**config.mk**
```make
export PLATFORM = ihp-sg13g2
export DESIGN_NAME = data_path_flat
export DESIGN_NICKNAME = d
export VERILOG_FILES = /design/src/rtl/data_path_pkg.sv /design/src/rtl/data_path_if.sv /design/src/rtl/data_path_dp_reg.sv /design/src/rtl/data_path.sv /design/src/flat_wrapper.sv
export SDC_FILE = /design/constraint.sdc
export NUM_CORES = 1
export LEC_CHECK = 0
export BUFFER_PORTS_ARGS = -buffer_cell sg13g2_buf_2
export CAP_MARGIN = 40
export CORE_AREA = 24 24 222 225
export DETAILED_ROUTE_END_ITERATION = 10
export DIE_AREA = 0 0 246 249
export PLACE_DENSITY = 0.82
export SYNTH_ARGS = -nofsm -noshare
export SYNTH_HDL_FRONTEND = slang
export SYNTH_SLANG_ARGS = --single-unit
```
**constraint.sdc**
```tcl
create_clock -name clock -period 2.3 [get_ports clock]
set_input_delay 0.23 -clock clock [delete_from_list [all_inputs] [get_ports clock]]
set_output_delay 0.23 -clock clock [all_outputs]
set_load 0.01 [all_outputs]
```
**src/rtl/data_path_pkg.sv**
```systemverilog
`default_nettype none
// ============================================================================
// Package  : datapath_pkg
// Desc     : Shared width constant and bus-select / ALU-op encodings.
// Revision : 1.0
// ============================================================================
package datapath_pkg;

    localparam int DATA_WIDTH = 32;

    typedef enum logic [2:0] {
        SEL_NONE = 3'd0,
        SEL_MDR  = 3'd1,
        SEL_ZLO  = 3'd2,
        SEL_R2   = 3'd3,
        SEL_R3   = 3'd4,
        SEL_PC   = 3'd5
    } bus_sel_e;

    typedef enum logic [1:0] {
        OP_NONE = 2'd0,
        OP_AND  = 2'd1,
        OP_OR   = 2'd2,
        OP_INC  = 2'd3
    } alu_op_e;

endpackage
`default_nettype wire

```
**src/rtl/data_path_if.sv**
```systemverilog
`default_nettype none
// ============================================================================
// Interface : data_path_if
// Desc      : Control strobes, memory data and register observation bus.
//             The OR strobe exists only when DATAPATH_OR_OP_EN is defined.
// Revision  : 1.0
// ============================================================================
interface data_path_if #(
    parameter int DATA_WIDTH = 32
);
    logic [DATA_WIDTH-1:0] Mdatain;
    logic                  Read;
    logic                  MDRin, IRin, Yin, R1in, R2in, R3in;
    logic                  PCout, Zlowout, MDRout, R2out, R3out;
    logic                  AND;
`ifdef DATAPATH_OR_OP_EN
    logic                  OR;
`endif
    logic [DATA_WIDTH-1:0] BusMuxOut;
    logic [DATA_WIDTH-1:0] PC_q, IR_q, MDR_q, Y_q, R1_q, R2_q, R3_q;
    logic [DATA_WIDTH-1:0] Zlow_q, Zhigh_q;

    modport master (
`ifdef DATAPATH_OR_OP_EN
        output OR,
`endif
        output Mdatain, Read,
        output MDRin, IRin, Yin, R1in, R2in, R3in,
        output PCout, Zlowout, MDRout, R2out, R3out, AND,
        input  BusMuxOut, PC_q, IR_q, MDR_q, Y_q, R1_q, R2_q, R3_q,
        input  Zlow_q, Zhigh_q
    );

    modport slave (
`ifdef DATAPATH_OR_OP_EN
        input  OR,
`endif
        input  Mdatain, Read,
        input  MDRin, IRin, Yin, R1in, R2in, R3in,
        input  PCout, Zlowout, MDRout, R2out, R3out, AND,
        output BusMuxOut, PC_q, IR_q, MDR_q, Y_q, R1_q, R2_q, R3_q,
        output Zlow_q, Zhigh_q
    );

endinterface
`default_nettype wire

```
**src/rtl/data_path_dp_reg.sv**
```systemverilog
`default_nettype none
// ============================================================================
// Module   : dp_reg
// Desc     : Width-parameterised register with load enable, async active-low
//            clear and configurable reset value.
// Revision : 1.0
// ============================================================================
module dp_reg #(
    parameter int               WIDTH     = 32,
    parameter logic [WIDTH-1:0] RESET_VAL = '0
) (
    input  wire logic             clk,
    input  wire logic             rst_n,
    input  wire logic             i_en,
    input  wire logic [WIDTH-1:0] i_d,
    output logic      [WIDTH-1:0] o_q
);

    logic [WIDTH-1:0] r_q;

    always_ff @(posedge clk or negedge rst_n) begin
        if (!rst_n) begin
            r_q <= RESET_VAL;
        end else if (i_en) begin
            r_q <= i_d;
        end
    end

    assign o_q = r_q;

endmodule
`default_nettype wire

```
**src/rtl/data_path.sv**
```systemverilog
`default_nettype none
// ============================================================================
// Module   : data_path
// Desc     : Single-bus CPU datapath (PC, IR, MDR, Y, Z, R1-R3, bus mux, ALU).
//            Optional OR operation enabled by DATAPATH_OR_OP_EN.
// Revision : 1.0
// ============================================================================
module data_path
    import datapath_pkg::*;
#(
    parameter int                    DATA_WIDTH = datapath_pkg::DATA_WIDTH,
    parameter logic [DATA_WIDTH-1:0] PC_RESET   = '0
) (
    input  wire logic  clock,
    input  wire logic  clear,
    data_path_if.slave dp
);

    bus_sel_e              w_sel;
    alu_op_e               w_op;
    logic [DATA_WIDTH-1:0] w_bus;
    logic [DATA_WIDTH-1:0] w_alu;
    logic                  w_z_en;
    logic [DATA_WIDTH-1:0] w_mdr_d;
    logic [DATA_WIDTH-1:0] w_pc, w_ir, w_mdr, w_y, w_r1, w_r2, w_r3, w_zlo, w_zhi;

    // Fixed priority resolves overlapping selects; one-hot use never notices.
    always_comb begin
        w_sel = SEL_NONE;
        if (dp.MDRout) begin
            w_sel = SEL_MDR;
        end else if (dp.Zlowout) begin
            w_sel = SEL_ZLO;
        end else if (dp.R2out) begin
            w_sel = SEL_R2;
        end else if (dp.R3out) begin
            w_sel = SEL_R3;
        end else if (dp.PCout) begin
            w_sel = SEL_PC;
        end
    end

    always_comb begin
        w_bus = '0;
        case (w_sel)
            SEL_MDR: w_bus = w_mdr;
            SEL_ZLO: w_bus = w_zlo;
            SEL_R2:  w_bus = w_r2;
            SEL_R3:  w_bus = w_r3;
            SEL_PC:  w_bus = w_pc;
            default: w_bus = '0;
        endcase
    end

    // PCout doubles as the increment request when no logic op is strobed.
    always_comb begin
        w_op = OP_NONE;
        if (dp.AND) begin
            w_op = OP_AND;
        end
`ifdef DATAPATH_OR_OP_EN
        else if (dp.OR) begin
            w_op = OP_OR;
        end
`endif
        else if (dp.PCout) begin
            w_op = OP_INC;
        end
    end

    always_comb begin
        w_alu = '0;
        case (w_op)
            OP_AND:  w_alu = w_y & w_bus;
            OP_OR:   w_alu = w_y | w_bus;
            OP_INC:  w_alu = w_bus + DATA_WIDTH'(1);
            default: w_alu = '0;
        endcase
    end

    assign w_z_en  = (w_op != OP_NONE);
    assign w_mdr_d = dp.Read ? dp.Mdatain : w_bus;

    dp_reg #(.WIDTH(DATA_WIDTH), .RESET_VAL(PC_RESET)) u_pc (
        .clk(clock), .rst_n(clear), .i_en(1'b0), .i_d(w_pc), .o_q(w_pc)
    );
    dp_reg #(.WIDTH(DATA_WIDTH)) u_ir (
        .clk(clock), .rst_n(clear), .i_en(dp.IRin), .i_d(w_bus), .o_q(w_ir)
    );
    dp_reg #(.WIDTH(DATA_WIDTH)) u_mdr (
        .clk(clock), .rst_n(clear), .i_en(dp.MDRin), .i_d(w_mdr_d), .o_q(w_mdr)
    );
    dp_reg #(.WIDTH(DATA_WIDTH)) u_y (
        .clk(clock), .rst_n(clear), .i_en(dp.Yin), .i_d(w_bus), .o_q(w_y)
    );
    dp_reg #(.WIDTH(DATA_WIDTH)) u_r1 (
        .clk(clock), .rst_n(clear), .i_en(dp.R1in), .i_d(w_bus), .o_q(w_r1)
    );
    dp_reg #(.WIDTH(DATA_WIDTH)) u_r2 (
        .clk(clock), .rst_n(clear), .i_en(dp.R2in), .i_d(w_bus), .o_q(w_r2)
    );
    dp_reg #(.WIDTH(DATA_WIDTH)) u_r3 (
        .clk(clock), .rst_n(clear), .i_en(dp.R3in), .i_d(w_bus), .o_q(w_r3)
    );
    dp_reg #(.WIDTH(DATA_WIDTH)) u_zlo (
        .clk(clock), .rst_n(clear), .i_en(w_z_en), .i_d(w_alu), .o_q(w_zlo)
    );
    dp_reg #(.WIDTH(DATA_WIDTH)) u_zhi (
        .clk(clock), .rst_n(clear), .i_en(w_z_en), .i_d({DATA_WIDTH{1'b0}}), .o_q(w_zhi)
    );

    assign dp.BusMuxOut = w_bus;
    assign dp.PC_q      = w_pc;
    assign dp.IR_q      = w_ir;
    assign dp.MDR_q     = w_mdr;
    assign dp.Y_q       = w_y;
    assign dp.R1_q      = w_r1;
    assign dp.R2_q      = w_r2;
    assign dp.R3_q      = w_r3;
    assign dp.Zlow_q    = w_zlo;
    assign dp.Zhigh_q   = w_zhi;

endmodule
`default_nettype wire

```
**src/flat_wrapper.sv**
```systemverilog
// flat-port wrapper written by rule: the top's interface ports become plain ports
module data_path_flat import datapath_pkg::*;
#(
    parameter int                    DATA_WIDTH = datapath_pkg::DATA_WIDTH,
    parameter logic [DATA_WIDTH-1:0] PC_RESET   = '0
)
  (clock, clear, dp_Mdatain, dp_Read, dp_MDRin, dp_IRin, dp_Yin, dp_R1in, dp_R2in, dp_R3in, dp_PCout, dp_Zlowout, dp_MDRout, dp_R2out, dp_R3out, dp_AND, dp_BusMuxOut, dp_PC_q, dp_IR_q, dp_MDR_q, dp_Y_q, dp_R1_q, dp_R2_q, dp_R3_q, dp_Zlow_q, dp_Zhigh_q);
  data_path_if #(.DATA_WIDTH(DATA_WIDTH)) dp_i ();
  input  wire logic clock;
  input  wire logic clear;
  input wire logic [$bits(dp_i.Mdatain)-1:0] dp_Mdatain;
  input wire logic [$bits(dp_i.Read)-1:0] dp_Read;
  input wire logic [$bits(dp_i.MDRin)-1:0] dp_MDRin;
  input wire logic [$bits(dp_i.IRin)-1:0] dp_IRin;
  input wire logic [$bits(dp_i.Yin)-1:0] dp_Yin;
  input wire logic [$bits(dp_i.R1in)-1:0] dp_R1in;
  input wire logic [$bits(dp_i.R2in)-1:0] dp_R2in;
  input wire logic [$bits(dp_i.R3in)-1:0] dp_R3in;
  input wire logic [$bits(dp_i.PCout)-1:0] dp_PCout;
  input wire logic [$bits(dp_i.Zlowout)-1:0] dp_Zlowout;
  input wire logic [$bits(dp_i.MDRout)-1:0] dp_MDRout;
  input wire logic [$bits(dp_i.R2out)-1:0] dp_R2out;
  input wire logic [$bits(dp_i.R3out)-1:0] dp_R3out;
  input wire logic [$bits(dp_i.AND)-1:0] dp_AND;
  output wire logic [$bits(dp_i.BusMuxOut)-1:0] dp_BusMuxOut;
  output wire logic [$bits(dp_i.PC_q)-1:0] dp_PC_q;
  output wire logic [$bits(dp_i.IR_q)-1:0] dp_IR_q;
  output wire logic [$bits(dp_i.MDR_q)-1:0] dp_MDR_q;
  output wire logic [$bits(dp_i.Y_q)-1:0] dp_Y_q;
  output wire logic [$bits(dp_i.R1_q)-1:0] dp_R1_q;
  output wire logic [$bits(dp_i.R2_q)-1:0] dp_R2_q;
  output wire logic [$bits(dp_i.R3_q)-1:0] dp_R3_q;
  output wire logic [$bits(dp_i.Zlow_q)-1:0] dp_Zlow_q;
  output wire logic [$bits(dp_i.Zhigh_q)-1:0] dp_Zhigh_q;
  assign dp_i.Mdatain = dp_Mdatain;
  assign dp_i.Read = dp_Read;
  assign dp_i.MDRin = dp_MDRin;
  assign dp_i.IRin = dp_IRin;
  assign dp_i.Yin = dp_Yin;
  assign dp_i.R1in = dp_R1in;
  assign dp_i.R2in = dp_R2in;
  assign dp_i.R3in = dp_R3in;
  assign dp_i.PCout = dp_PCout;
  assign dp_i.Zlowout = dp_Zlowout;
  assign dp_i.MDRout = dp_MDRout;
  assign dp_i.R2out = dp_R2out;
  assign dp_i.R3out = dp_R3out;
  assign dp_i.AND = dp_AND;
  assign dp_BusMuxOut = dp_i.BusMuxOut;
  assign dp_PC_q = dp_i.PC_q;
  assign dp_IR_q = dp_i.IR_q;
  assign dp_MDR_q = dp_i.MDR_q;
  assign dp_Y_q = dp_i.Y_q;
  assign dp_R1_q = dp_i.R1_q;
  assign dp_R2_q = dp_i.R2_q;
  assign dp_R3_q = dp_i.R3_q;
  assign dp_Zlow_q = dp_i.Zlow_q;
  assign dp_Zhigh_q = dp_i.Zhigh_q;
  data_path #(.DATA_WIDTH(DATA_WIDTH), .PC_RESET(PC_RESET)) u_core (.clock(clock), .clear(clear), .dp(dp_i));
endmodule
```
**ihp-sg13g2_excerpts/config.mk**
```make
# Excerpt of ihp-sg13g2/config.mk
# The design's config.mk overrides what is set with ?=.
export DONT_USE_CELLS += \
sg13g2_lgcp_1 \
sg13g2_sighold \
sg13g2_slgcp_1 \
sg13g2_dfrbp_2
export IO_PLACER_V ?= Metal2
export IO_PLACER_H ?= Metal3
export MIN_ROUTING_LAYER    ?= Metal2
export MAX_ROUTING_LAYER    ?= Metal5
```
**ihp-sg13g2_excerpts/tech.lef**
```lef
# Excerpt of ihp-sg13g2/lef/sg13g2_tech.lef
LAYER Metal2
  TYPE ROUTING ;
  DIRECTION VERTICAL ;
  PITCH 0.48 ;
  WIDTH 0.20 ;
END Metal2
LAYER Metal3
  TYPE ROUTING ;
  DIRECTION HORIZONTAL ;
  PITCH 0.42 ;
  WIDTH 0.20 ;
END Metal3
LAYER Metal4
  TYPE ROUTING ;
  DIRECTION VERTICAL ;
  PITCH 0.48 ;
  WIDTH 0.20 ;
END Metal4
LAYER Metal5
  TYPE ROUTING ;
  DIRECTION HORIZONTAL ;
  PITCH 0.42 ;
  WIDTH 0.20 ;
END Metal5
# Excerpt of ihp-sg13g2/lef/sg13g2_stdcell.lef
SITE CoreSite
  CLASS CORE ;
  SIZE 0.48 BY 3.78 ;
END CoreSite
```
**ihp-sg13g2_excerpts/setRC.tcl**
```tcl
# Excerpt of ihp-sg13g2/setRC.tcl
# kohm/um and pF/um, for estimates until the routed wires are extracted.
set_layer_rc -layer Metal2 -resistance 2.53519E-03 -capacitance 1.69121E-04
set_layer_rc -layer Metal3 -resistance 1.54329E-03 -capacitance 1.82832E-04
set_layer_rc -layer Metal4 -resistance 6.31424E-04 -capacitance 1.66454E-04
set_layer_rc -layer Metal5 -resistance 6.84051E-04 -capacitance 8.57431E-05
set_wire_rc -signal -resistance 2.07259E-03 -capacitance 1.73072E-04
set_wire_rc -clock -resistance 2.48603E-03 -capacitance 1.44812E-04
```
**ihp-sg13g2_excerpts/cells.lib**
```liberty
/* Parts of the Liberty data used for synthesis and timing (excerpt, values as in the source).
   Cells: for some kinds of gate, the type with the most total area after synthesis of run 1. It
   also covers part of the worst setup path after layout of run 1. Some of that path's arcs have
   their delay table, in full. Everything else is left out. */
/* ihp-sg13g2/lib/sg13g2_stdcell_typ_1p20V_25C.lib */
library (sg13g2_stdcell_typ_1p20V_25C) {
  delay_model : table_lookup;
  capacitive_load_unit (1,pf);
  leakage_power_unit : "1pW";
  time_unit : "1ns";
  voltage_unit : "1V";
  nom_temperature : 25;
  nom_voltage : 1.2;
  operating_conditions (sg13g2_stdcell_typ_1p20V_25C) {
    process : 1;
    temperature : 25;
    voltage : 1.2;
  }
  lu_table_template (TIMING_DELAY_7x7ds1) {
    variable_1 : input_net_transition;
    variable_2 : total_output_net_capacitance;
  }
  cell (sg13g2_a21oi_1) {
    area : 9.072;
    cell_leakage_power : 114.477;
    pin (Y) {
      direction : "output";
      function : "!((A1*A2)+B1)";
    }
    pin (A1) {
      direction : "input";
      capacitance : 0.00301392;
    }
    pin (A2) {
      direction : "input";
      capacitance : 0.00304949;
    }
    pin (B1) {
      direction : "input";
      capacitance : 0.00287829;
    }
  }
  cell (sg13g2_buf_1) {
    area : 7.2576;
    cell_leakage_power : 110.317;
    pin (X) {
      direction : "output";
      function : "A";
      timing () {
        related_pin : "A";
        timing_sense : positive_unate;
        timing_type : combinational;
        cell_rise (TIMING_DELAY_7x7ds1) {
          index_1 ("0.0186, 0.0966, 0.174, 0.3294, 0.6408, 1.263, 2.5074");
          index_2 ("0.001, 0.0234, 0.039, 0.0648, 0.108, 0.18, 0.3");
          values ( \
            "0.0497009, 0.115315, 0.158891, 0.230819, 0.350969, 0.551218, 0.884669", \
            "0.0829743, 0.149228, 0.192875, 0.26469, 0.385024, 0.585176, 0.91895", \
            "0.103788, 0.170779, 0.214343, 0.286279, 0.406452, 0.606907, 0.940268", \
            "0.132908, 0.202704, 0.246186, 0.317797, 0.437829, 0.63809, 0.971759", \
            "0.172056, 0.249008, 0.292117, 0.363637, 0.483223, 0.683356, 1.01661", \
            "0.224761, 0.315172, 0.358203, 0.429152, 0.5489, 0.747993, 1.08054", \
            "0.295565, 0.406667, 0.45348, 0.525325, 0.64542, 0.845755, 1.1786" \
          );
        }
      }
    }
    pin (A) {
      direction : "input";
      capacitance : 0.00226339;
    }
  }
  cell (sg13g2_dfrbpq_1) {
    area : 48.9888;
    cell_leakage_power : 510.516;
    pin (Q) {
      direction : "output";
      function : "IQ";
    }
    pin (CLK) {
      direction : "input";
      capacitance : 0.00276968;
    }
    pin (D) {
      direction : "input";
      capacitance : 0.00141962;
    }
    pin (RESET_B) {
      direction : "input";
      capacitance : 0.00508666;
    }
    ff (IQ,IQN) {
      clear : "RESET_B'";
      clocked_on : "CLK";
      next_state : "D";
    }
  }
  cell (sg13g2_nor2_1) {
    area : 7.2576;
    cell_leakage_power : 82.9235;
    pin (Y) {
      direction : "output";
      function : "!(A+B)";
    }
    pin (A) {
      direction : "input";
      capacitance : 0.00304068;
    }
    pin (B) {
      direction : "input";
      capacitance : 0.00291906;
    }
  }
  cell (sg13g2_nor4_2) {
    area : 21.7728;
    pin (Y) {
      direction : "output";
      function : "!(A+B+C+D)";
      timing () {
        related_pin : "D";
        timing_sense : negative_unate;
        timing_type : combinational;
        cell_rise (TIMING_DELAY_7x7ds1) {
          index_1 ("0.0186, 0.0966, 0.174, 0.3294, 0.6408, 1.263, 2.5074");
          index_2 ("0.001, 0.0468, 0.078, 0.1296, 0.216, 0.36, 0.6");
          values ( \
            "0.0622659, 0.339914, 0.524625, 0.829638, 1.33947, 2.18925, 3.60652", \
            "0.0865372, 0.365531, 0.550956, 0.856861, 1.36738, 2.21835, 3.6346", \
            "0.10441, 0.392836, 0.578081, 0.88404, 1.39485, 2.24543, 3.66182", \
            "0.129409, 0.45039, 0.636735, 0.941819, 1.453, 2.30386, 3.72115", \
            "0.166101, 0.55329, 0.753328, 1.06395, 1.57442, 2.42375, 3.84058", \
            "0.220015, 0.705173, 0.942359, 1.28658, 1.81679, 2.66525, 4.07752", \
            "0.301002, 0.919793, 1.21571, 1.63282, 2.23821, 3.14494, 4.57077" \
          );
        }
      }
    }
    pin (A) {
      direction : "input";
      capacitance : 0.00575888;
    }
    pin (B) {
      direction : "input";
      capacitance : 0.00571716;
    }
    pin (C) {
      direction : "input";
      capacitance : 0.00567206;
    }
    pin (D) {
      direction : "input";
      capacitance : 0.00553397;
    }
  }
}
```
# The excerpt's cells in the synthesized netlist of run 1
synth_cells_by_type:
  columns: ["lib_cell", "count", "total_area_um2"]
  rows:
  - ["dfrbpq_1", 224, 10973.5]
  - ["a21oi_1", 208, 1887.0]
  - ["nor2_1", 171, 1241.0]
  - ["buf_1", 141, 1023.3]
  - ["nor4_2", 3, 65.3]
  - ["types not in the excerpt (36)", 498, 5326.0]
  - ["all cells", 1245, 20516.2]

# Cell delays on the worst setup path of the routed design of run 1
# Extracted parasitics: loads include the wires, and delays are computed at the effective capacitance, not at the whole load.
layout_launch:
  path_type: "in2reg"
  port_arrival_ns: 0.2300
layout_arcs:
  columns: ["lib_cell", "pins", "edge_in_out", "input_wire_delay_ns", "in_slew_ns", "fanout", "load_cap_pF", "cell_delay_ns", "t_out_ns"]
  rows:
  - ["buf_2", "A to X", "rise to rise", 0.0003, 0.0005, 5, 0.0484, 0.1192, 0.3495]
  - ["buf_8", "A to X", "rise to rise", 0.0002, 0.1052, 8, 0.0439, 0.1134, 0.4630]
  - ["buf_1", "A to X", "rise to rise", 0.0006, 0.0374, 8, 0.0318, 0.1468, 0.6105]
  - ["a21oi_1", "A2 to Y", "rise to fall", 0.0003, 0.1354, 1, 0.0063, 0.1080, 0.7188]
  - ["a22oi_1", "B2 to Y", "fall to rise", 0.0001, 0.0694, 2, 0.0110, 0.1283, 0.8472]
  - ["a21o_1", "A1 to X", "rise to rise", 0.0001, 0.1308, 3, 0.0135, 0.1675, 1.0148]
  - ["nand3_1", "B to Y", "rise to fall", 0.0001, 0.0684, 3, 0.0204, 0.1918, 1.2068]
  - ["nor4_2", "D to Y", "fall to rise", 0.0004, 0.2009, 2, 0.0162, 0.2060, 1.4132]
  - ["buf_1", "A to X", "rise to rise", 0.0004, 0.2050, 8, 0.0380, 0.2177, 1.6312]
  - ["nand2_2", "B to Y", "rise to fall", 0.0001, 0.1607, 7, 0.0491, 0.1998, 1.8311]
  - ["o21ai_1", "A1 to Y", "fall to rise", 0.0028, 0.1680, 1, 0.0065, 0.1539, 1.9878]
  - ["nand4_1", "A to Y", "rise to fall", 0.0001, 0.1236, 1, 0.0034, 0.1098, 2.0977]
layout_capture:
  arrival_time_ns: 2.0977
  required_time_ns: 2.4599
  slack_ns: 0.3621

==> run summary, run 1 <==
================================================================================
Status                                                              finished clean
Number of sinks handled by clock tree synthesis                              224
Slew at the pin closest to its max-slew limit                           0.560 ns
Number of flip-flops and latches in the synthesized netlist                  224
Distinct cell type count after synthesis                                      41
Area of placed instances                                             0.0236 mm^2
Routed wirelength normalized by instance count                           35.6 um
Cell at the root of the clock tree                                  sg13g2_buf_8
Detail Placement HPWL                                                   47800 um
# fillers                                                                   1969
Synth Area per Inst                                                    16.5 um^2
Most common cell after layout, fill and taps aside                  sg13g2_buf_2
Global router's overall resource usage                                     12.2%
Worst-path maximum fanout                                                      8
Setup repair after global routing missed its margin                           no
Min cycle time layout                                                    1.94 ns
Area of the die                                                      0.0613 mm^2
Clock-pin slew on the worst setup and hold paths                         0.03 ns
Worst-case vdd ir drop                                                 0.00622 V
Max-slew headroom                                                          77.7%
Min-delay worst type                                                   in -> reg
Area of the core                                                     0.0389 mm^2
Congestion Overflow GR                                                         0
Final clock skew                                                      0.00918 ns
Vias per Instance                                                           6.46
Final count of hold timing violations                                          0
Fraction of final layout cells with drive strength greater than 1          22.0%
Boundary pin count                                                           367
Top achievable clock speed                                               516 MHz
Element type at the critical path end                                  flip-flop
Max-cap violations                                                             0
TritonCTS clock tree                                                        done
Worst skew pair latency                                                  0.30 ns
Starting Density                                                           52.8%
CTS buffer count                                                              33
Cells after synthesis                                                       1245
Post-detailed-route DRC marker count                                           0
Iteration count of the initial detailed-routing pass                           7
Finished Core Util                                                         64.3%
Summed instance area of the synthesized netlist                      0.0205 mm^2
Final design area excluding fillers                                  0.0250 mm^2
Number of global-route vias before repair                                  10400
Register area share after synthesis                                        53.5%
Nature of the critical path startpoint                                input port
Syn-to-layout area delta                                                   21.8%
Post-CTS sizing                                                                0
Setup-violating endpoint count in the final report                             0
Crit Path Class                                                        in -> reg
Most frequent cells in the layout                                   sg13g2_buf_2 (312), sg13g2_dfrbpq_1 (224), sg13g2_a21oi_1 (208), sg13g2_buf_1 (182), sg13g2_nor2_1 (171)
Leakage power figure                                                     1030 nW
Tcrit/Tclk final                                                           84.3%
Initial antenna violation count                                                0
Global-route wire length before repair                                  84800 um
Setup fix buffers added after clock tree synthesis                             0
Summed negative setup slack over all endpoints                              0 ns
Number of tap cells added at floorplan                                         0
Count of hold-fix buffers inserted at cts                                      0
Initial drt markers                                                          834
Input/output buffers                                                         302
Antenna Nets Post-Route                                                        0
Via total after detailed routing                                           10800
H-Tree Level Count                                                             2
Required time reported for the critical path endpoint                    2.46 ns
Total count of max-transition violations in the final report                   0
Height of the die                                                         249 um
Warnings from Yosys                                                            1
Power per Cell Area                                                  441 mW/mm^2
Die width                                                                 246 um
Signal arrival time at the worst endpoint                                2.10 ns
Largest net degree at the start of global routing                              9
Number of inserted diodes                                                      0
Max-fanout violation count                                                     0
Top_reg_cell synth                                                  sg13g2_dfrbpq_1
Wirelength, routed                                                      59200 um
Number of rows created at floorplan                                           52
Max Root-Sink Buffers                                                          3
Routability congestion estimate                                            0.591
Nets                                                                        1714
================================================================================
logic make-up after synthesis:
group                     share of synthesized area, %
buffers and inverters                             9.23
and+or+nand+nor                                   17.3
DFF                                               53.5
AOI/OAI and AO/OA                                 16.5
xor gates and xnor gates                         0.849
muxes                                             2.65
other                                           0.0354
critical path, cell delays in order:
cell and delay (ns):
sg13g2_buf_2 0.12, sg13g2_buf_8 0.11, sg13g2_buf_1 0.15, sg13g2_a21oi_1 0.11, sg13g2_a22oi_1 0.13, sg13g2_a21o_1 0.17
sg13g2_nand3_1 0.19, sg13g2_nor4_2 0.21, sg13g2_buf_1 0.22, sg13g2_nand2_2 0.20, sg13g2_o21ai_1 0.15, sg13g2_nand4_1 0.11
cell type report:
cell class,instances,area (um^2),share of cell area [%]
clock buffers,33,1390,5.56
repair buffers,498,4240,17.0
inverters,47,278,1.11
multi-input cells,799,7640,30.6
flip-flops and latches,224,11000,43.9
tie cells,64,464,1.86
metrics by stage:
step,hold slack (ns),std cells,total power [mW],setup slack [ns]
6_report,0.128,1665,11.0,0.362
5_1_grt,0.117,1665,11.4,0.214
4_1_cts,0.111,1665,11.0,0.400
3_5_place_dp,0.287,1632,8.02,0.0873
3_3_place_gp,0.283,1632,7.97,0.183
2_1_floorplan,0.300,1308,7.02,0.517
layer usage:
metal | GRT usage, % | wire length, um | share of wire (%)
Metal2 | 30.6 | 29300 | 50
Metal4 | 1.01 | 4390 | 7.4
Metal3 | 18.7 | 25500 | 43
Metal5 | 0 | 34 | 0.057
synth_stat cells, types with 2 or more instances:
master / instances / area share (%)
sg13g2_a21o_1: 18 / 1.1
sg13g2_a21oi_1: 208 / 9.2
sg13g2_a21oi_2: 2 / 0.14
sg13g2_a221oi_1: 18 / 1.3
sg13g2_a22oi_1: 28 / 1.5
sg13g2_and2_1: 8 / 0.35
sg13g2_and4_1: 2 / 0.14
sg13g2_buf_1: 141 / 5.0
sg13g2_buf_2: 8 / 0.35
sg13g2_buf_4: 10 / 0.71
sg13g2_buf_8: 14 / 1.6
sg13g2_dfrbpq_1: 224 / 53
sg13g2_inv_1: 43 / 1.1
sg13g2_inv_2: 2 / 0.071
sg13g2_mux2_1: 30 / 2.7
sg13g2_nand2_1: 76 / 2.7
sg13g2_nand2b_1: 8 / 0.35
sg13g2_nand3_1: 42 / 1.9
sg13g2_nand3b_1: 33 / 2.0
sg13g2_nand4_1: 21 / 1.1
sg13g2_nor2_1: 171 / 6.0
sg13g2_nor2b_1: 17 / 0.75
sg13g2_nor2b_2: 2 / 0.12
sg13g2_nor3_1: 6 / 0.27
sg13g2_nor3_2: 3 / 0.24
sg13g2_nor4_2: 3 / 0.32
sg13g2_o21ai_1: 74 / 3.3
sg13g2_or2_1: 5 / 0.22
sg13g2_or3_1: 4 / 0.25
sg13g2_or4_1: 3 / 0.21
sg13g2_xnor2_1: 11 / 0.78
registers in the layout (all words and copies together), names as in the netlist:
name	flops
u_core.u_ir.o_q	32
u_core.u_mdr.o_q	32
u_core.u_r1.o_q	32
u_core.u_r2.o_q	32
u_core.u_r3.o_q	32
u_core.u_y.o_q	32
u_core.u_zlo.o_q	32
power breakdown:
part | switching [mW] | internal [mW]
sequential | 0.309 | 5.90
combinational | 1.08 | 0.708
clock | 1.10 | 1.92
total | 2.50 | 8.53
final timing paths:
check	from	to	slack, ns	depth (start not counted)
worst max-delay path	dp_Zlowout	u_core.u_zlo.o_q[31]$_DFFE_PN0P_	0.36	12
worst min-delay path	dp_Yin	u_core.u_y.o_q[8]$_DFFE_PN0P_	0.13	2
worst max register to register	u_core.u_r3.o_q[0]$_DFFE_PN0P_	u_core.u_zlo.o_q[31]$_DFFE_PN0P_	0.39	9
worst min register to register	u_core.u_r1.o_q[31]$_DFFE_PN0P_	u_core.u_r1.o_q[31]$_DFFE_PN0P_	0.30	2
max in group asynchronous	clear	u_core.u_y.o_q[22]$_DFFE_PN0P_	1.32	4
min in group asynchronous	clear	u_core.u_r2.o_q[18]$_DFFE_PN0P_	0.24	1
No activity file was read; power rests on OpenSTA's default activity.
==> run 2, diff against run 1 <==
==> constraint.sdc (replaced) <==
create_clock -name clock -period 2 [get_ports clock]
set_input_delay 0.2 -clock clock [delete_from_list [all_inputs] [get_ports clock]]
set_output_delay 0.2 -clock clock [all_outputs]
set_load 0.01 [all_outputs]
==> run summary, run 2 (same netlist as run 1, synthesis figures left out) <==
================================================================================
Routed wirelength normalized by instance count                           35.4 um   -0.45%
Placed instance count                                                       1661   +1.8%
Startpoint of the most critical register-to-register path           u_core.u_r2.o_q[4]$_DFFE_PN0P_
Clock-pin slew on the worst setup and hold paths                         0.03 ns   about the same
Global-route wire length before repair                                  86400 um   +1.9%
R2r endpoint                                                        u_core.u_zlo.o_q[29]$_DFFE_PN0P_
Worst-path maximum fanout                                                      6   -2
Vias per Instance                                                           6.46   about the same
Max-fanout violation count                                                     0   unchanged
Final clock skew                                                      0.00850 ns   -0.000680 ns
Input/output buffers                                                         302   unchanged
Min cycle time layout                                                    1.85 ns
Crit Path Class                                                        in -> reg
Leakage power figure                                                     1020 nW   -0.24%
Number of standard cells in the final layout excluding fillers              1694   +1.7%
# fillers                                                                   1909   -3.0%
Count of hold-fix buffers inserted at cts                                      0   unchanged
Startpoint of the most critical setup path                              dp_R2out
Number of sinks handled by clock tree synthesis                              224   unchanged
Antenna Nets Post-Route                                                        0   unchanged
Minimum setup slack among reg-to-reg paths                               0.18 ns   -0.21 ns
CTS buffer count                                                              33   unchanged
Number of tap cells added at floorplan                                         0   unchanged
Area of the core                                                     0.0389 mm^2   unchanged
Status                                                              finished clean
Via total after detailed routing                                           10900   +1.8%
Boundary pin count                                                           367   unchanged
Global router's overall resource usage                                     12.4%   +0.15 points
Worst slack on hold paths                                               0.108 ns   -0.0204 ns
Setup repair after global routing missed its margin                           no
Most frequent cells in the layout                                   sg13g2_buf_2 (315), sg13g2_dfrbpq_1 (224), sg13g2_a21oi_1 (208), sg13g2_buf_1 (206), sg13g2_nor2_1 (171)
Finished Core Util                                                         64.9%   +0.64 points
H-Tree Level Count                                                             2   unchanged
Detail Placement HPWL                                                   48900 um   +2.4%
Final total power                                                        12.7 mW   +15%
Initial drt markers                                                          829   -0.60%
Final count of hold timing violations                                          0   unchanged
Most common cell after layout, fill and taps aside                  sg13g2_buf_2
Post-CTS sizing                                                                0   unchanged
Initial antenna violation count                                                0   unchanged
Congestion Overflow GR                                                         0   unchanged
TritonCTS clock tree                                                        done
Cell depth of the worst flop-to-flop path                                     10   +1
Iteration count of the initial detailed-routing pass                           5   -2
Summed negative setup slack over all endpoints                              0 ns   unchanged
Cell at the root of the clock tree                                  sg13g2_buf_8
Starting Density                                                           52.8%   unchanged
Setup fix buffers added after clock tree synthesis                             0   unchanged
Height of the die                                                         249 um   unchanged
Max-slew headroom                                                          82.1%   +4.4 points
Number of inserted diodes                                                      0   unchanged
Signal arrival time at the worst endpoint                                2.01 ns   -0.09 ns
Setup-violating endpoint count in the final report                             0   unchanged
Largest net degree at the start of global routing                              9   unchanged
Crit path to                                                        u_core.u_zlo.o_q[31]$_DFFE_PN0P_
Routability congestion estimate                                            0.592   +0.10%
Nature of the critical path startpoint                                input port
Syn-to-layout area delta                                                   23.0%
Die width                                                                 246 um   unchanged
Required time reported for the critical path endpoint                    2.16 ns   -0.30 ns
Top achievable clock speed                                               540 MHz
Min-delay worst type                                                   in -> reg
Nets                                                                        1743   +1.7%
Area of the die                                                      0.0613 mm^2   unchanged
Slew at the pin closest to its max-slew limit                           0.450 ns   -0.110 ns
Power per Cell Area                                                  504 mW/mm^2   +14%
Worst skew pair latency                                                  0.30 ns   about the same
Worst-case vdd ir drop                                                  0.0196 V   +220%
Max Root-Sink Buffers                                                          3   unchanged
Tcrit/Tclk final                                                           92.5%
Wirelength, routed                                                      60000 um   +1.3%
Total count of max-transition violations in the final report                   0   unchanged
Fraction of final layout cells with drive strength greater than 1          21.9%   -0.081 points
Post-detailed-route DRC marker count                                           0   unchanged
Max-cap violations                                                             0   unchanged
Number of rows created at floorplan                                           52   unchanged
Number of global-route vias before repair                                  10700   +3.1%
Element type at the critical path end                                  flip-flop
================================================================================
[run 2: cell count changes in the layout (fill, tap and decap cells not counted)]
cell | before | now
sg13g2_buf_8 | 8 | 10
sg13g2_buf_1 | 182 | 206
sg13g2_buf_2 | 312 | 315
[run 2: worst min-delay path by stage]
stage	cells after the start	from	slack, ns	to
after global placement	2	u_core.u_ir.o_q[20]$_DFFE_PN0P_	0.28	u_core.u_ir.o_q[20]$_DFFE_PN0P_
after floorplan	0	clear	0.30	u_core.u_ir.o_q[0]$_DFFE_PN0P_
final	2	dp_R2in	0.11	u_core.u_r2.o_q[27]$_DFFE_PN0P_
after CTS	2	dp_R2in	0.09	u_core.u_r2.o_q[27]$_DFFE_PN0P_
after global routing	2	dp_R3in	0.10	u_core.u_r3.o_q[30]$_DFFE_PN0P_
after detailed placement	2	u_core.u_r1.o_q[3]$_DFFE_PN0P_	0.29	u_core.u_r1.o_q[3]$_DFFE_PN0P_
[run 2: power by group]
part	internal (mW)	switching [mW]
sequential	6.78	0.353
clock	2.21	1.28
combinational	0.827	1.27
total	9.82	2.90
[run 2: final cells by class]
class	count	area (um^2)	area share [%]
clock buffers	33	1390	5.50
inverters	47	278	1.10
repair buffers	527	4490	17.8
multi-input cells	799	7640	30.3
tie cells	64	464	1.84
flip-flops and latches	224	11000	43.5
[run 2: per-stage QoR]
step                      area [um^2]  worst slack, ns
after floorplan                 21000            0.247
after global placement          23800         -0.00586
after detailed placement        23800          -0.0836
after CTS                       25200            0.122
after global routing            25200           0.0396
final                           25200            0.149
[run 2: per-layer routing]
layer | track usage [%] | vias to the layer above | wire length (um)
Metal1 | - | 5231 | -
Metal2 | 31.3 | 5235 | 30500
Metal3 | 18.9 | 478 | 25700
Metal4 | 0.745 | 4 | 3760
Metal5 | 0 | - | 6
[run 2: worst max-delay path: stages]
cell and delay [ns]:
sg13g2_buf_2 0.09, sg13g2_nor2b_2 0.12, sg13g2_and3_2 0.18, sg13g2_buf_2 0.12, sg13g2_buf_1 0.16, sg13g2_a221oi_1 0.12
sg13g2_or4_1 0.30, sg13g2_nor3_2 0.15, sg13g2_nand4_1 0.27, sg13g2_o21ai_1 0.18, sg13g2_nand4_1 0.10
==> run 3, diff against run 2 <==
--- a/config.mk
+++ b/config.mk
@@ -11,6 +11,8 @@
 export DETAILED_ROUTE_END_ITERATION = 10
 export DIE_AREA = 0 0 246 249
 export PLACE_DENSITY = 0.82
+export RECOVER_POWER = 50
+export SLEW_MARGIN = 30
 export SYNTH_ARGS = -nofsm -noshare
 export SYNTH_HDL_FRONTEND = slang
 export SYNTH_SLANG_ARGS = --single-unit
==> run summary, run 3 (same netlist as run 1, synthesis figures left out) <==
================================================================================
Summed negative setup slack over all endpoints                              0 ns   unchanged
Final total power                                                        12.6 mW   -0.73%
Clock-pin slew on the worst setup and hold paths                         0.03 ns   about the same
DRT Metal2 WL                                                           30300 um   -0.53%
Tcrit/Tclk final                                                           92.6%   +0.10 points
Combinational group share of total power                                   15.9%   -0.6 points
HP Start                                                                 dp_R2in
Global router's overall resource usage                                     12.4%   unchanged
Crit Path Class                                                        in -> out
Starting Density                                                           52.8%   unchanged
R2r endpoint                                                        u_core.u_zlo.o_q[29]$_DFFE_PN0P_
Max Root-Sink Buffers                                                          3   unchanged
Post-detailed-route DRC marker count                                           0   unchanged
Number of inserted diodes                                                      0   unchanged
Max-slew headroom                                                          81.9%   -0.14 points
Number of global-route vias before repair                                  10700   unchanged
H-Tree Level Count                                                             2   unchanged
Setup repair after global routing missed its margin                           no
Worst-case vdd ir drop                                                  0.0196 V   -0.13%
Placed instance count                                                       1661   unchanged
Status                                                              finished clean
Final clock skew                                                       0.0123 ns   +0.00378 ns
Input/output buffers                                                         302   unchanged
Max-cap violations                                                             0   unchanged
Number of tap cells added at floorplan                                         0   unchanged
Max-fanout violation count                                                     0   unchanged
Detail Placement HPWL                                                   48900 um   unchanged
Min cycle time layout                                                    1.85 ns   +0.00202 ns
Cell at the root of the clock tree                                  sg13g2_buf_8
Hold Crit Depth                                                                2   unchanged
Number of standard cells in the final layout excluding fillers              1694   unchanged
Most frequent cells in the layout                                   sg13g2_buf_1 (355), sg13g2_dfrbpq_1 (224), sg13g2_a21oi_1 (208), sg13g2_nor2_1 (171), sg13g2_buf_2 (166)
Nature of the critical path startpoint                                input port
Vias per Instance                                                           6.50   +0.65%
Top achievable clock speed                                               540 MHz   -0.11%
Routability congestion estimate                                            0.592   unchanged
Startpoint of the most critical register-to-register path           u_core.u_r2.o_q[4]$_DFFE_PN0P_
Area of the core                                                     0.0389 mm^2   unchanged
Boundary pin count                                                           367   unchanged
TritonCTS clock tree                                                        done
# fillers                                                                   1997   +4.6%
Initial drt markers                                                          827   -0.24%
Initial antenna violation count                                                0   unchanged
Setup-violating endpoint count in the final report                             0   unchanged
CTS buffer count                                                              33   unchanged
Congestion Overflow GR                                                         0   unchanged
Signal arrival time at the worst endpoint                                1.65 ns   -0.36 ns
Largest net degree at the start of global routing                              9   unchanged
Routed wirelength normalized by instance count                           35.3 um   -0.24%
Slew at the pin closest to its max-slew limit                           0.453 ns   +0.00347 ns
WL Metal3                                                               25800 um   +0.24%
Number of sinks handled by clock tree synthesis                              224   unchanged
Worst skew pair latency                                                  0.31 ns   about the same
Height of the die                                                         249 um   unchanged
Syn-to-layout area delta                                                   21.7%
Total count of max-transition violations in the final report                   0   unchanged
Finished Core Util                                                         64.2%   -0.70 points
Element type at the critical path end                                 output pin
Nets                                                                        1743   unchanged
Portion of total power attributed to sequential cells                      56.5%   +0.4 points
Least setup slack across all paths after layout                         0.147 ns   -0.00202 ns
Worst-path maximum fanout                                                      8   +2
Global-route wire length before repair                                  86400 um   unchanged
Total length of routed Metal4 wires                                      3710 um   -1.4%
Worst min-delay path endpoint                                       u_core.u_r2.o_q[27]$_DFFE_PN0P_
Final count of hold timing violations                                          0   unchanged
Worst-case setup slack after placement                                -0.0836 ns   unchanged
Net switching power of the design                                        2.89 mW   -0.32%
Required time reported for the critical path endpoint                    1.80 ns   -0.36 ns
Min-delay worst type                                                   in -> reg
Setup fix buffers added after clock tree synthesis                             0   unchanged
Via total after detailed routing                                           11000   +0.65%
Switching part of the total                                                22.9%   +0.094 points
Iteration count of the initial detailed-routing pass                           5   unchanged
Antenna Nets Post-Route                                                        0   unchanged
Area of the die                                                      0.0613 mm^2   unchanged
Most common cell after layout, fill and taps aside                  sg13g2_buf_1
Minimum setup slack among reg-to-reg paths                               0.19 ns   about the same
Int Power                                                                9.73 mW   -0.85%
Leakage power figure                                                     1020 nW   -0.55%
Wirelength, routed                                                      59800 um   -0.24%
Die width                                                                 246 um   unchanged
Power per Cell Area                                                  506 mW/mm^2   +0.35%
Number of rows created at floorplan                                           52   unchanged
Clock share of power                                                       27.6%   +0.2 points
Cell depth of the worst flop-to-flop path                                     10   unchanged
Fraction of final layout cells with drive strength greater than 1          13.1%   -8.8 points
================================================================================
## run 3: cell type report
type                       instances  area [um^2]  share of cell area, %
tie                               64          464                   1.86
timing repair buffer             527         4210                   16.9
multi-input combinational        799         7640                   30.6
sequential                       224        11000                   44.0
clock buffer                      33         1390                   5.56
inverter                          47          278                   1.11
## run 3: layer usage
metal	GRT usage, %	vias to the layer above	part of all wire [%]
Metal4	0.745	6	6.2
Metal1	-	5240	-
Metal5	0	-	0.023
Metal3	18.9	509	43
Metal2	31.3	5264	51
## run 3: worst max-delay path by stage
stage	from	to	slack [ns]	depth (start not counted)
after floorplan	dp_R3out	u_core.u_zlo.o_q[27]$_DFFE_PN0P_	0.25	13
after global placement	dp_R2out	u_core.u_zlo.o_q[16]$_DFFE_PN0P_	-0.006	11
after detailed placement	dp_R2out	u_core.u_zlo.o_q[29]$_DFFE_PN0P_	-0.08	12
after CTS	dp_Zlowout	dp_BusMuxOut[22]	0.12	10
after global routing	dp_Zlowout	dp_BusMuxOut[22]	0.04	10
final	dp_Zlowout	dp_BusMuxOut[17]	0.15	11
## run 3: stage by stage
stage	cell area [um^2]	hold WS [ns]
after floorplan	21000	0.297
after global placement	23800	0.283
after detailed placement	23800	0.286
after CTS	25200	0.0942
after global routing	25000	0.101
final	25000	0.110
## run 3: critical path, cell delays in order
cell	delay [ns]
sg13g2_buf_2	0.13
sg13g2_buf_8	0.12
sg13g2_buf_8	0.08
sg13g2_buf_2	0.10
sg13g2_a21o_1	0.13
sg13g2_a21o_1	0.10
sg13g2_a22oi_1	0.10
sg13g2_buf_1	0.13
sg13g2_buf_1	0.23
sg13g2_inv_1	0.16
sg13g2_buf_2	0.14
## run 3: timing repair
action	CTS	global route
gates resized for setup	0	1
hold buffers	0	0
setup endpoints to repair	0	1
## run 3: power groups by stage
stage | Sequential, mW | Combinational [mW] | Clock (mW)
2_1_floorplan | 7.20 | 0.879 | 0
3_5_place_dp | 7.17 | 2.08 | 0
3_3_place_gp | 7.16 | 2.03 | 0
6_report | 7.13 | 2.01 | 3.49
4_1_cts | 7.13 | 2.10 | 3.48
5_1_grt | 7.18 | 2.20 | 3.64
